[config.mk]
export PLATFORM = asap7
export DESIGN_NAME = matrix_unorder_flat
export DESIGN_NICKNAME = d
export VERILOG_FILES = /design/src/rtl/matrix_unorder_if.sv /design/src/rtl/matrix_unorder.sv /design/src/flat_wrapper.sv
export SDC_FILE = /design/constraint.sdc
export NUM_CORES = 2
export LEC_CHECK = 0
export CORE_MARGIN = 1.5
export CORE_UTILIZATION = 64
export CORNER = BC
export CTS_CLUSTER_SIZE = 20
export DETAILED_ROUTE_END_ITERATION = 7
export DONT_BUFFER_PORTS = 1
export GPL_TIMING_DRIVEN = 1
export HOLD_SLACK_MARGIN = 10.0
export PLACE_DENSITY = 0.82
export SYNTH_ARGS = -nofsm -noshare
export SYNTH_HDL_FRONTEND = slang
export SYNTH_SLANG_ARGS = --single-unit
[constraint.sdc]
# times in ps, capacitances in fF
create_clock -name clk -period 370 [get_ports clk]
set_input_delay 92.5 -clock clk [delete_from_list [all_inputs] [get_ports clk]]
set_output_delay 92.5 -clock clk [all_outputs]
set_load 2 [all_outputs]
[src/rtl/matrix_unorder_if.sv]
// Bundles the matrix_unorder request (grid, shape, enable) and result signals.
// The master drives a run and the slave is the compactor.
interface matrix_unorder_if #(
  parameter int DATA_WIDTH = 9
);
  logic [2:0]               r;
  logic [2:0]               c;
  logic [25*DATA_WIDTH-1:0] grid_in;
  logic                     en;
  logic [25*DATA_WIDTH-1:0] data_out;
  logic [4:0]               elem_count;
  logic                     busy;
  logic                     isUnordered;

  modport master (
    output r, c, grid_in, en,
    input  data_out, elem_count, busy, isUnordered
  );

  modport slave (
    input  r, c, grid_in, en,
    output data_out, elem_count, busy, isUnordered
  );
endinterface

[src/rtl/matrix_unorder.sv]
// Compacts the r x c matrix held in the top-left corner of a zero-padded 5x5
// grid into a dense element list, scanning one grid position per cycle.
module matrix_unorder #(
  parameter int DATA_WIDTH = 9
) (
  input  logic             clk,
  input  logic             reset,
  matrix_unorder_if.slave  bus
);

  typedef enum logic [1:0] {
    IDLE = 2'd0,
    SCAN = 2'd1,
    DONE = 2'd2
  } state_t;

  state_t                   state_r;
  logic [4:0]               pos_r;
  logic [4:0]               out_idx_r;
  logic [2:0]               r_l_r;
  logic [2:0]               c_l_r;
  logic [25*DATA_WIDTH-1:0] grid_l_r;
  logic [25*DATA_WIDTH-1:0] temp_r;
  logic [25*DATA_WIDTH-1:0] data_out_r;
  logic [4:0]               elem_count_r;
  logic                     busy_r;
  logic                     is_unordered_r;

  logic [2:0]               row_s;
  logic [2:0]               col_s;
  logic                     hit_s;
  logic [4:0]               idx_next_s;
  logic [25*DATA_WIDTH-1:0] temp_next_s;

  function automatic logic [2:0] clamp5(input logic [2:0] v);
    if (v > 3'd5) begin
      clamp5 = 3'd5;
    end else begin
      clamp5 = v;
    end
  endfunction

  // Next temp buffer and write index for the current scan position; the final
  // result takes temp_next_s so a write at position 24 is not lost.
  always_comb begin
    row_s       = 3'(pos_r / 5'd5);
    col_s       = 3'(pos_r % 5'd5);
    hit_s       = (row_s < r_l_r) && (col_s < c_l_r);
    temp_next_s = temp_r;
    idx_next_s  = out_idx_r;
    if (hit_s) begin
      temp_next_s[out_idx_r*DATA_WIDTH +: DATA_WIDTH] = grid_l_r[pos_r*DATA_WIDTH +: DATA_WIDTH];
      idx_next_s = out_idx_r + 5'd1;
    end else begin
      idx_next_s = out_idx_r;
    end
  end

  // Control FSM with registered result outputs.
  always_ff @(posedge clk) begin
    if (reset) begin
      state_r        <= IDLE;
      pos_r          <= 5'd0;
      out_idx_r      <= 5'd0;
      r_l_r          <= 3'd0;
      c_l_r          <= 3'd0;
      grid_l_r       <= '0;
      temp_r         <= '0;
      data_out_r     <= '0;
      elem_count_r   <= 5'd0;
      busy_r         <= 1'b0;
      is_unordered_r <= 1'b0;
    end else begin
      case (state_r)
        IDLE: begin
          if (bus.en) begin
            r_l_r     <= clamp5(bus.r);
            c_l_r     <= clamp5(bus.c);
            grid_l_r  <= bus.grid_in;
            temp_r    <= '0;
            pos_r     <= 5'd0;
            out_idx_r <= 5'd0;
            busy_r    <= 1'b1;
            state_r   <= SCAN;
          end else begin
            state_r <= IDLE;
          end
        end
        SCAN: begin
          if (!bus.en) begin
            busy_r  <= 1'b0;
            state_r <= IDLE;
          end else begin
            temp_r    <= temp_next_s;
            out_idx_r <= idx_next_s;
            pos_r     <= pos_r + 5'd1;
            if (pos_r == 5'd24) begin
              data_out_r     <= temp_next_s;
              elem_count_r   <= idx_next_s;
              busy_r         <= 1'b0;
              is_unordered_r <= 1'b1;
              state_r        <= DONE;
            end else begin
              state_r <= SCAN;
            end
          end
        end
        DONE: begin
          if (!bus.en) begin
            is_unordered_r <= 1'b0;
            state_r        <= IDLE;
          end else begin
            state_r <= DONE;
          end
        end
        default: begin
          busy_r         <= 1'b0;
          is_unordered_r <= 1'b0;
          state_r        <= IDLE;
        end
      endcase
    end
  end

  assign bus.data_out    = data_out_r;
  assign bus.elem_count  = elem_count_r;
  assign bus.busy        = busy_r;
  assign bus.isUnordered = is_unordered_r;

endmodule
[src/flat_wrapper.sv]
// flat-port wrapper written by rule: the top's interface ports become plain ports
module matrix_unorder_flat 
#(
  parameter int DATA_WIDTH = 9
)
  (clk, reset, bus_r, bus_c, bus_grid_in, bus_en, bus_data_out, bus_elem_count, bus_busy, bus_isUnordered);
  matrix_unorder_if #(.DATA_WIDTH(DATA_WIDTH)) bus_i ();
  input  logic clk;
  input  logic reset;
  input wire logic [$bits(bus_i.r)-1:0] bus_r;
  input wire logic [$bits(bus_i.c)-1:0] bus_c;
  input wire logic [$bits(bus_i.grid_in)-1:0] bus_grid_in;
  input wire logic [$bits(bus_i.en)-1:0] bus_en;
  output wire logic [$bits(bus_i.data_out)-1:0] bus_data_out;
  output wire logic [$bits(bus_i.elem_count)-1:0] bus_elem_count;
  output wire logic [$bits(bus_i.busy)-1:0] bus_busy;
  output wire logic [$bits(bus_i.isUnordered)-1:0] bus_isUnordered;
  assign bus_i.r = bus_r;
  assign bus_i.c = bus_c;
  assign bus_i.grid_in = bus_grid_in;
  assign bus_i.en = bus_en;
  assign bus_data_out = bus_i.data_out;
  assign bus_elem_count = bus_i.elem_count;
  assign bus_busy = bus_i.busy;
  assign bus_isUnordered = bus_i.isUnordered;
  matrix_unorder #(.DATA_WIDTH(DATA_WIDTH)) u_core (.clk(clk), .reset(reset), .bus(bus_i));
endmodule
[asap7_excerpts/config.mk]
# Excerpt of asap7/config.mk
# The design's config.mk overrides what is set with ?=.
export DONT_USE_CELLS          = *x1p*_ASAP7* *xp*_ASAP7*
export DONT_USE_CELLS          += SDF* ICG*
export IO_PLACER_H             ?= M4
export IO_PLACER_V             ?= M5
export MIN_ROUTING_LAYER       ?= M2
export MIN_CLK_ROUTING_LAYER   ?= M4
export MAX_ROUTING_LAYER       ?= M7
[asap7_excerpts/tech.lef]
# Excerpt of asap7/lef/asap7_tech_1x_201209.lef
LAYER M2
  TYPE ROUTING ;
  DIRECTION HORIZONTAL ;
  WIDTH 0.018 ;
  PITCH 0.045 0.036 ;
END M2
LAYER M3
  TYPE ROUTING ;
  DIRECTION VERTICAL ;
  PITCH 0.036 ;
  WIDTH 0.018 ;
END M3
LAYER M4
  TYPE ROUTING ;
  DIRECTION HORIZONTAL ;
  PITCH 0.048 ;
  WIDTH 0.024 ;
END M4
LAYER M5
  TYPE ROUTING ;
  DIRECTION VERTICAL ;
  PITCH 0.048 ;
  WIDTH 0.024 ;
END M5
LAYER M6
  TYPE ROUTING ;
  DIRECTION HORIZONTAL ;
  PITCH 0.064 ;
  WIDTH 0.032 ;
END M6
LAYER M7
  TYPE ROUTING ;
  DIRECTION VERTICAL ;
  PITCH 0.064 ;
  WIDTH 0.032 ;
  TYPE ROUTING ;
  DIRECTION VERTICAL ;
END M7
# Excerpt of asap7/lef/asap7sc7p5t_28_R_1x_220121a.lef
SITE asap7sc7p5t
  CLASS CORE ;
  SIZE 0.054 BY 0.270 ;
END asap7sc7p5t
[asap7_excerpts/setRC.tcl]
# Excerpt of asap7/setRC.tcl
# kohm/um and fF/um, for estimates until the routed wires are extracted.
set_layer_rc -layer M2 -resistance 4.62311E-02 -capacitance 1.84542E-01
set_layer_rc -layer M3 -resistance 3.63251E-02 -capacitance 1.53955E-01
set_layer_rc -layer M4 -resistance 2.03083E-02 -capacitance 1.89434E-01
set_layer_rc -layer M5 -resistance 1.93005E-02 -capacitance 1.71593E-01
set_layer_rc -layer M6 -resistance 1.18619E-02 -capacitance 1.76146E-01
set_layer_rc -layer M7 -resistance 1.25311E-02 -capacitance 1.47030E-01
set_wire_rc -signal -resistance 3.23151E-02 -capacitance 1.73323E-01
set_wire_rc -clock -resistance 5.13971E-02 -capacitance 1.44549E-01
[asap7_excerpts/cells.lib]
/* Excerpt of the cell library that the flow read, with its values unchanged. Cells: for some kinds
   of gate, the type with the most instances after synthesis. It also covers part of the worst setup
   path after synthesis. Some of that path's arcs have their delay table, in full. Units and nominal
   conditions, the same in each file, are given once. Other cells, attributes and tables are
   omitted. */
/* asap7/lib/NLDM/asap7sc7p5t_INVBUF_RVT_FF_nldm_220122.lib.gz */
library (asap7sc7p5t_INVBUF_RVT_FF_nldm_211120) {
  delay_model : table_lookup;
  capacitive_load_unit (1,ff);
  leakage_power_unit : "1pW";
  time_unit : "1ps";
  voltage_unit : "1V";
  nom_temperature : 0;
  nom_voltage : 0.77;
  operating_conditions (PVT_0P77V_0C) {
    process : 1;
    temperature : 0;
    voltage : 0.77;
  }
  lu_table_template (delay_template_7x7_x1) {
    variable_1 : input_net_transition;
    variable_2 : total_output_net_capacitance;
  }
  cell (BUFx2_ASAP7_75t_R) {
    area : 0.0729;
    leakage_power () {
      value : 86.9786;
    }
    pin (Y) {
      direction : output;
      function : "A";
    }
    pin (A) {
      direction : input;
      capacitance : 0.577042;
      rise_capacitance : 0.577042;
      fall_capacitance : 0.576706;
    }
  }
  cell (BUFx6f_ASAP7_75t_R) {
    area : 0.1458;
    pin (Y) {
      direction : output;
      function : "A";
      timing () {
        related_pin : "A";
        timing_sense : positive_unate;
        timing_type : combinational;
        cell_fall (delay_template_7x7_x1) {
          index_1 ("5, 10, 20, 40, 80, 160, 320");
          index_2 ("2.88, 5.76, 11.52, 23.04, 46.08, 92.16, 184.32");
          values ( \
            "11.6621, 13.293, 16.0337, 20.8956, 30.1405, 48.369, 84.7359", \
            "13.3651, 14.9841, 17.745, 22.5971, 31.841, 50.0699, 86.4332", \
            "16.4406, 18.0847, 20.795, 25.6444, 34.9128, 53.1437, 89.5148", \
            "20.8547, 22.59, 25.426, 30.38, 39.6808, 57.9089, 94.2168", \
            "27.0463, 28.9333, 31.9833, 37.1106, 46.4456, 64.7215, 101.006", \
            "35.7222, 37.8226, 41.1084, 46.4533, 55.8543, 74.0139, 110.301", \
            "48.2373, 50.5824, 54.2681, 60.1279, 69.7688, 87.9994, 124.265" \
          );
        }
      }
    }
    pin (A) {
      direction : input;
      capacitance : 1.33316;
      rise_capacitance : 1.33316;
      fall_capacitance : 1.32962;
    }
  }
  cell (INVx1_ASAP7_75t_R) {
    area : 0.04374;
    leakage_power () {
      value : 32.6162;
    }
    pin (Y) {
      direction : output;
      function : "!A";
    }
    pin (A) {
      direction : input;
      capacitance : 0.683716;
      rise_capacitance : 0.683678;
      fall_capacitance : 0.683716;
    }
  }
}
/* asap7/lib/NLDM/asap7sc7p5t_OA_RVT_FF_nldm_211120.lib.gz */
library (asap7sc7p5t_OA_RVT_FF_nldm_211120) {
  cell (OA211x2_ASAP7_75t_R) {
    area : 0.11664;
    leakage_power () {
      value : 109.87;
    }
    pin (Y) {
      direction : output;
      function : "(A1 * B * C) + (A2 * B * C)";
    }
    pin (A1) {
      direction : input;
      capacitance : 0.541166;
      rise_capacitance : 0.536639;
      fall_capacitance : 0.541166;
    }
    pin (A2) {
      direction : input;
      capacitance : 0.570419;
      rise_capacitance : 0.570067;
      fall_capacitance : 0.570419;
    }
    pin (B) {
      direction : input;
      capacitance : 0.437017;
      rise_capacitance : 0.437017;
      fall_capacitance : 0.430291;
    }
    pin (C) {
      direction : input;
      capacitance : 0.447261;
      rise_capacitance : 0.447261;
      fall_capacitance : 0.439142;
    }
  }
}
/* asap7/lib/NLDM/asap7sc7p5t_SIMPLE_RVT_FF_nldm_211120.lib.gz */
library (asap7sc7p5t_SIMPLE_RVT_FF_nldm_250407) {
  lu_table_template (delay_template_7x7) {
    variable_1 : input_net_transition;
    variable_2 : total_output_net_capacitance;
  }
  cell (AND4x1_ASAP7_75t_R) {
    area : 0.10206;
    pin (Y) {
      direction : output;
      function : "(A * B * C * D)";
      timing () {
        related_pin : "D";
        timing_sense : positive_unate;
        timing_type : combinational;
        cell_rise (delay_template_7x7) {
          index_1 ("5, 10, 20, 40, 80, 160, 320");
          index_2 ("0.72, 1.44, 2.88, 5.76, 11.52, 23.04, 46.08");
          values ( \
            "21.5407, 24.4278, 29.2699, 37.665, 53.196, 83.5155, 143.911", \
            "22.1376, 25.022, 29.858, 38.2563, 53.791, 84.1086, 144.489", \
            "23.1777, 26.0617, 30.894, 39.2961, 54.8279, 85.1505, 145.556", \
            "24.6138, 27.5692, 32.4811, 40.9674, 56.5559, 86.8762, 147.269", \
            "26.7493, 29.7651, 34.758, 43.3363, 59.0565, 89.5232, 149.919", \
            "29.9204, 33.1069, 38.3001, 47.0652, 62.9146, 93.4259, 153.977", \
            "34.1975, 37.717, 43.3561, 52.6223, 68.9572, 99.7136, 160.329" \
          );
        }
      }
    }
    pin (A) {
      direction : input;
      capacitance : 0.65759;
      rise_capacitance : 0.656388;
      fall_capacitance : 0.65759;
    }
    pin (B) {
      direction : input;
      capacitance : 0.613859;
      rise_capacitance : 0.613859;
      fall_capacitance : 0.603316;
    }
    pin (C) {
      direction : input;
      capacitance : 0.612111;
      rise_capacitance : 0.612111;
      fall_capacitance : 0.600632;
    }
    pin (D) {
      direction : input;
      capacitance : 0.630056;
      rise_capacitance : 0.630056;
      fall_capacitance : 0.617848;
    }
  }
}
/* asap7/lib/NLDM/asap7sc7p5t_SEQ_RVT_FF_nldm_220123.lib */
library (asap7sc7p5t_SEQ_RVT_FF_nldm_220123) {
  cell (DFFHQNx1_ASAP7_75t_R) {
    area : 0.2916;
    leakage_power () {
      value : 150.698;
    }
    pin (QN) {
      direction : output;
      function : "IQN";
    }
    pin (CLK) {
      direction : input;
      capacitance : 0.52201;
      rise_capacitance : 0.517449;
      fall_capacitance : 0.52201;
    }
    pin (D) {
      direction : input;
      capacitance : 0.62135;
      rise_capacitance : 0.62135;
      fall_capacitance : 0.619256;
    }
    ff (IQN,IQNN) {
      clocked_on : "CLK";
      next_state : "!D";
    }
  }
}
# Use of the excerpt's cells after synthesis
synth_cell_usage:
  columns: ["cell_type", "count", "total_area_um2"]
  rows:
  - ["DFFHQNx1", 700, 204.120]
  - ["OA211x2", 435, 50.738]
  - ["INVx1", 404, 17.671]
  - ["BUFx2", 325, 23.692]
  - ["AND4x1", 12, 1.225]
  - ["BUFx6f", 8, 1.166]
  - ["other types (40)", 1774, 193.127]
  - ["total", 3658, 491.740]

# Cell delays on the worst setup path before layout
# Ideal clock, no wire load.
synth_path_start:
  path_kind: "register to register"
  launch_clk_at_ps: 0.0
synth_path_arcs:
  columns: ["cell_type", "arc", "edge_in_out", "input_transition_ps", "fanout", "output_load_fF", "cell_delay_ps"]
  rows:
  - ["DFFHQNx1", "CLK->QN", "rise->fall", 0.0, 5, 3.75, 42.7]
  - ["BUFx4f", "A->Y", "fall->fall", 28.8, 10, 8.40, 23.5]
  - ["NAND2x1", "A->Y", "fall->rise", 14.4, 1, 0.94, 11.3]
  - ["AO211x2", "C->Y", "rise->rise", 12.5, 1, 0.63, 16.7]
  - ["AND4x1", "D->Y", "rise->rise", 7.4, 2, 1.68, 25.5]
  - ["OA222x2", "A2->Y", "rise->rise", 16.1, 2, 1.85, 28.6]
  - ["AOI211x1", "B->Y", "rise->fall", 12.5, 6, 3.46, 15.5]
  - ["OA211x2", "C->Y", "fall->fall", 41.0, 1, 1.33, 39.1]
  - ["BUFx6f", "A->Y", "fall->fall", 11.2, 6, 7.22, 16.1]
  - ["BUFx6f", "A->Y", "fall->fall", 9.6, 10, 8.40, 16.1]
  - ["AND2x4", "A->Y", "fall->fall", 10.5, 10, 9.62, 20.9]
  - ["OA21x2", "A2->Y", "fall->fall", 15.4, 1, 0.69, 18.6]
  - ["BUFx3", "A->Y", "fall->fall", 6.4, 9, 9.94, 20.4]
  - ["OAI22x1", "B1->Y", "fall->rise", 19.4, 1, 0.62, 11.9]
synth_capture:
  t_arrival_ps: 307.0
  required_time_ps: 356.4
  path_slack_ps: 49.4

==> key figures <==
Floorplan
  – Die W: about 30 µm
  – Row count: 102
  – Die ar.: 944 µm²
  – Starting Density: 64.5%
  – Die Span Y: 30.7 µm
  – Core region area: around 760 µm²
  – IO Count: 466

Logic synthesis
  – Top cells by area, synth: DFFHQNx1 42%, OA211x2 10%, AOI211x1 5.8%, AO21x1 5.7%, BUFx2 4.8%
  – Asr flop ratio synth: 0%
  – Compound-Gate Fraction of Synth Area: 34.1%
  – Area share of fa/ha/maj cells after synthesis: 0.0534%
  – Synth top cells by count: 700 x DFFHQNx1, 435 x OA211x2, 404 x INVx1, 325 x BUFx2, 319 x AO21x1
  – Yosys reg bits: 700
  – Warnings from Yosys: 1
  – Post-synthesis simple-gate area fraction: 14.9%
  – Ys flop type: DFFHQNx1
  – Largest family of logic cells by synthesized area: compound AO/OA/AOI/OAI gates
  – Share of the yosys chip area belonging to registers: about two fifths
  – Count leader, synth: DFFHQNx1
  – Library cells used by synthesis: 46
  – Gate Count Post-Synth: 3658
  – Area leader, netlist: DFFHQNx1
  – Synth top area share: 41.5%
  – Avg Inst Size Synth: 0.134 µm²
  – Synthesized area: 492 µm²
  – Xor/xnor share of the synthesized area: 0.261%
  – Syn_nets: 3892

Global route
  – Grt ovf: 0
  – Largest net degree at the start of global routing: 272
  – M4 Resource Use GR: approximately 7.3%
  – Vias in the first global route: 31000
  – First-pass GRT wire length: around 19000 µm
  – Gr busiest metal: M2
  – Overall routing resource usage: 15.6%
  – M3 usage: 31.0%
  – GR Util M2: 33.5%

Cells and area
  – Synth-to-Final Area Change: 1.62%
  – Final core utilization: 65.5%
  – Diode count: 0
  – Final instance area: 500 µm²
  – Layout Nets: 3694
  – Non-filler cells, final: 3721
  – Share of cells above drive strength 1: 28.3%

Worst setup path
  – Nature of the critical path endpoint: flop
  – CP required: 439 ps
  – CP startpoint kind: input port
  – CP arrival: 459 ps
  – Setup CP Type: in2reg
  – Crit-path max FO: 194

STA
  – Clock period minus worst slack: 391 ps
  – Worst slew pin tran: 337 ps
  – Final WS setup: -20.6 ps
  – Slew Viols, Final: 39
  – FMAX: 2560 MHz
  – Period utilization: 106%
  – Max-slew headroom: -5.43%
  – Clk_skew: around 10 ps
  – Final number of hold-violating endpoints: 0
  – Final setup viols: 99

Flow run
  – Max_cap viols: 0

Pwr
  – PwrDens: 11200 nW/µm²
  – Pleak: 0.312 µW
  – Max VDD drop: between 5 and 6 mV
  – Total power: 5590 µW

Hold path
  – Hold Crit Class: in2reg

Placement
  – Hpwl dp: 8950 µm
  – IO buf count: 0
  – Placed instance area: 484 µm²
  – Routability cong.: 0.632
  – Dpl ws: between 10 and 15 ps
  – Placed insts: between 3000 and 4000

Outcome
  – Outcome: finished, violations left
  – Failing checks: slew limit, setup timing

Route
  – Post-route DRC: 0
  – DR pass1 iterations: 5
  – Vias post-DR: between 30000 and 40000
  – DR iter-0 viols: 1229
  – Post-DR wirelength/cell: 3.45 µm
  – Final wirelength: 12900 µm
  – Drt via density: 9.47
  – Final antenna-violating net count: 0

Clock network
  – Clock sinks: 700
  – CTS Root Cell: BUFx8
  – CTS Buf Count: 41
  – Latest clock arrival within the worst-skew pair: 78 ps
  – CTS tree: built
  – H-tree depth: 2
  – Clock slew at reported path FFs: ~14 ps
  – Max Root-Sink Buffers: 3
[cells in the final DEF (no fill, tap or decap), drive strengths merged, types with 2 or more instances in the layout]
master / netlist / layout
AND4: 12 / 12
BUF: 360 / 162
INV: 405 / 409
AND5: 5 / 5
AO32: 9 / 9
AOI22: 2 / 2
OAI21: 17 / 18
DFFHQN: 700 / 700
AND3: 141 / 141
OAI22: 146 / 146
AOI211: 163 / 163
AO221: 58 / 58
OR5: 2 / 2
MAJ: 2 / 2
OA21: 74 / 74
AO21: 319 / 319
OA211: 435 / 435
AOI221: 11 / 11
XNOR2: 5 / 5
NAND2: 238 / 238
NOR2: 84 / 84
AO33: 4 / 4
AO31: 3 / 3
AOI21: 79 / 79
AND2: 51 / 51
OA33: 3 / 3
AO211: 4 / 4
OR4: 18 / 18
OR3: 91 / 91
OA22: 37 / 37
OR2: 173 / 173
XOR2: 3 / 3
[through the flow]
step | setup TNS, ps | hold slack, ps
after floorplan | 0 | 33.9
after global placement | 0 | 34.6
after detailed placement | 0 | 34.7
after CTS | 0 | 18.7
after global routing | -1.52 | 11.0
final | -1006 | 15.6
[per-layer routing]
metal | routed length, µm | vias to the layer above | share of wire (%)
M4 | 2060 | 481 | 16
M6 | 12 | 2 | 0.093
M7 | 13 | - | 0.10
M1 | - | 12500 | -
M3 | 6050 | 3220 | 47
M2 | 4040 | 19000 | 31
M5 | 671 | 20 | 5.2
[timing repair]
| item | CTS | global route |
|---|---|---|
| setup buffers | 0 | 8 |
| hold endpoints to repair | 0 | 0 |
| resized for setup | 0 | 8 |
| hold buffers | 0 | 0 |
| setup endpoints to repair | 0 | 436 |
[kinds of logic (layout without fill, tap and decap cells)]
| group | count (synthesis) | after routing |
|---|---|---|
| fa+ha+maj | 2 | 2 |
| flops | 700 | 700 |
| xor+xnor | 8 | 8 |
| buf+inv | 765 | 571 |
| compound gates | 1367 | 1368 |
| simple gates | 816 | 816 |
[cell type report]
type                    instances  area (µm²)
well taps                     256        7.46
inverters                     405        17.8
multi-input cells            2194         243
clock buffers                  44        13.2
clock inverters                 4       0.437
flip-flops and latches        700         204
fillers                      3652         263
repair buffers                118        13.7
[sequential cells by signal, summed over array words and instances, names as in the netlist]
signal,count
u_core.grid_l_r,225
u_core.bus.data_out,225
u_core.bus.busy,1
u_core.state_r,2
u_core.r_l_r,3
u_core.bus.isUnordered,1
u_core.c_l_r,3
u_core.pos_r,5
u_core.bus.elem_count,5
u_core.out_idx_r,5
u_core.temp_r,225
[worst max-delay path: stages]
cell and delay, ps:
BUFx24 24, BUFx24 39, INVx3 18, BUFx24 27, OA211x2 95
[final timing paths]
check / from / to / slack [ps] / depth (start not counted)
max reg2reg: u_core.pos_r[4] / u_core.temp_r[56] / 2 / 11
min reg2reg: u_core.temp_r[74] / u_core.bus.data_out[74] / 32 / 1
max: reset / u_core.grid_l_r[69] / -21 / 5
min: reset / u_core.temp_r[103] / 16 / 1
[where the power goes]
part	total [µW]	switching [µW]	internal (µW)
sequential	2980	45.0	2940
combinational	589	327	262
clock	2020	1000	1020
total	5590	1370	4220
(Power assumes the default switching activity.)
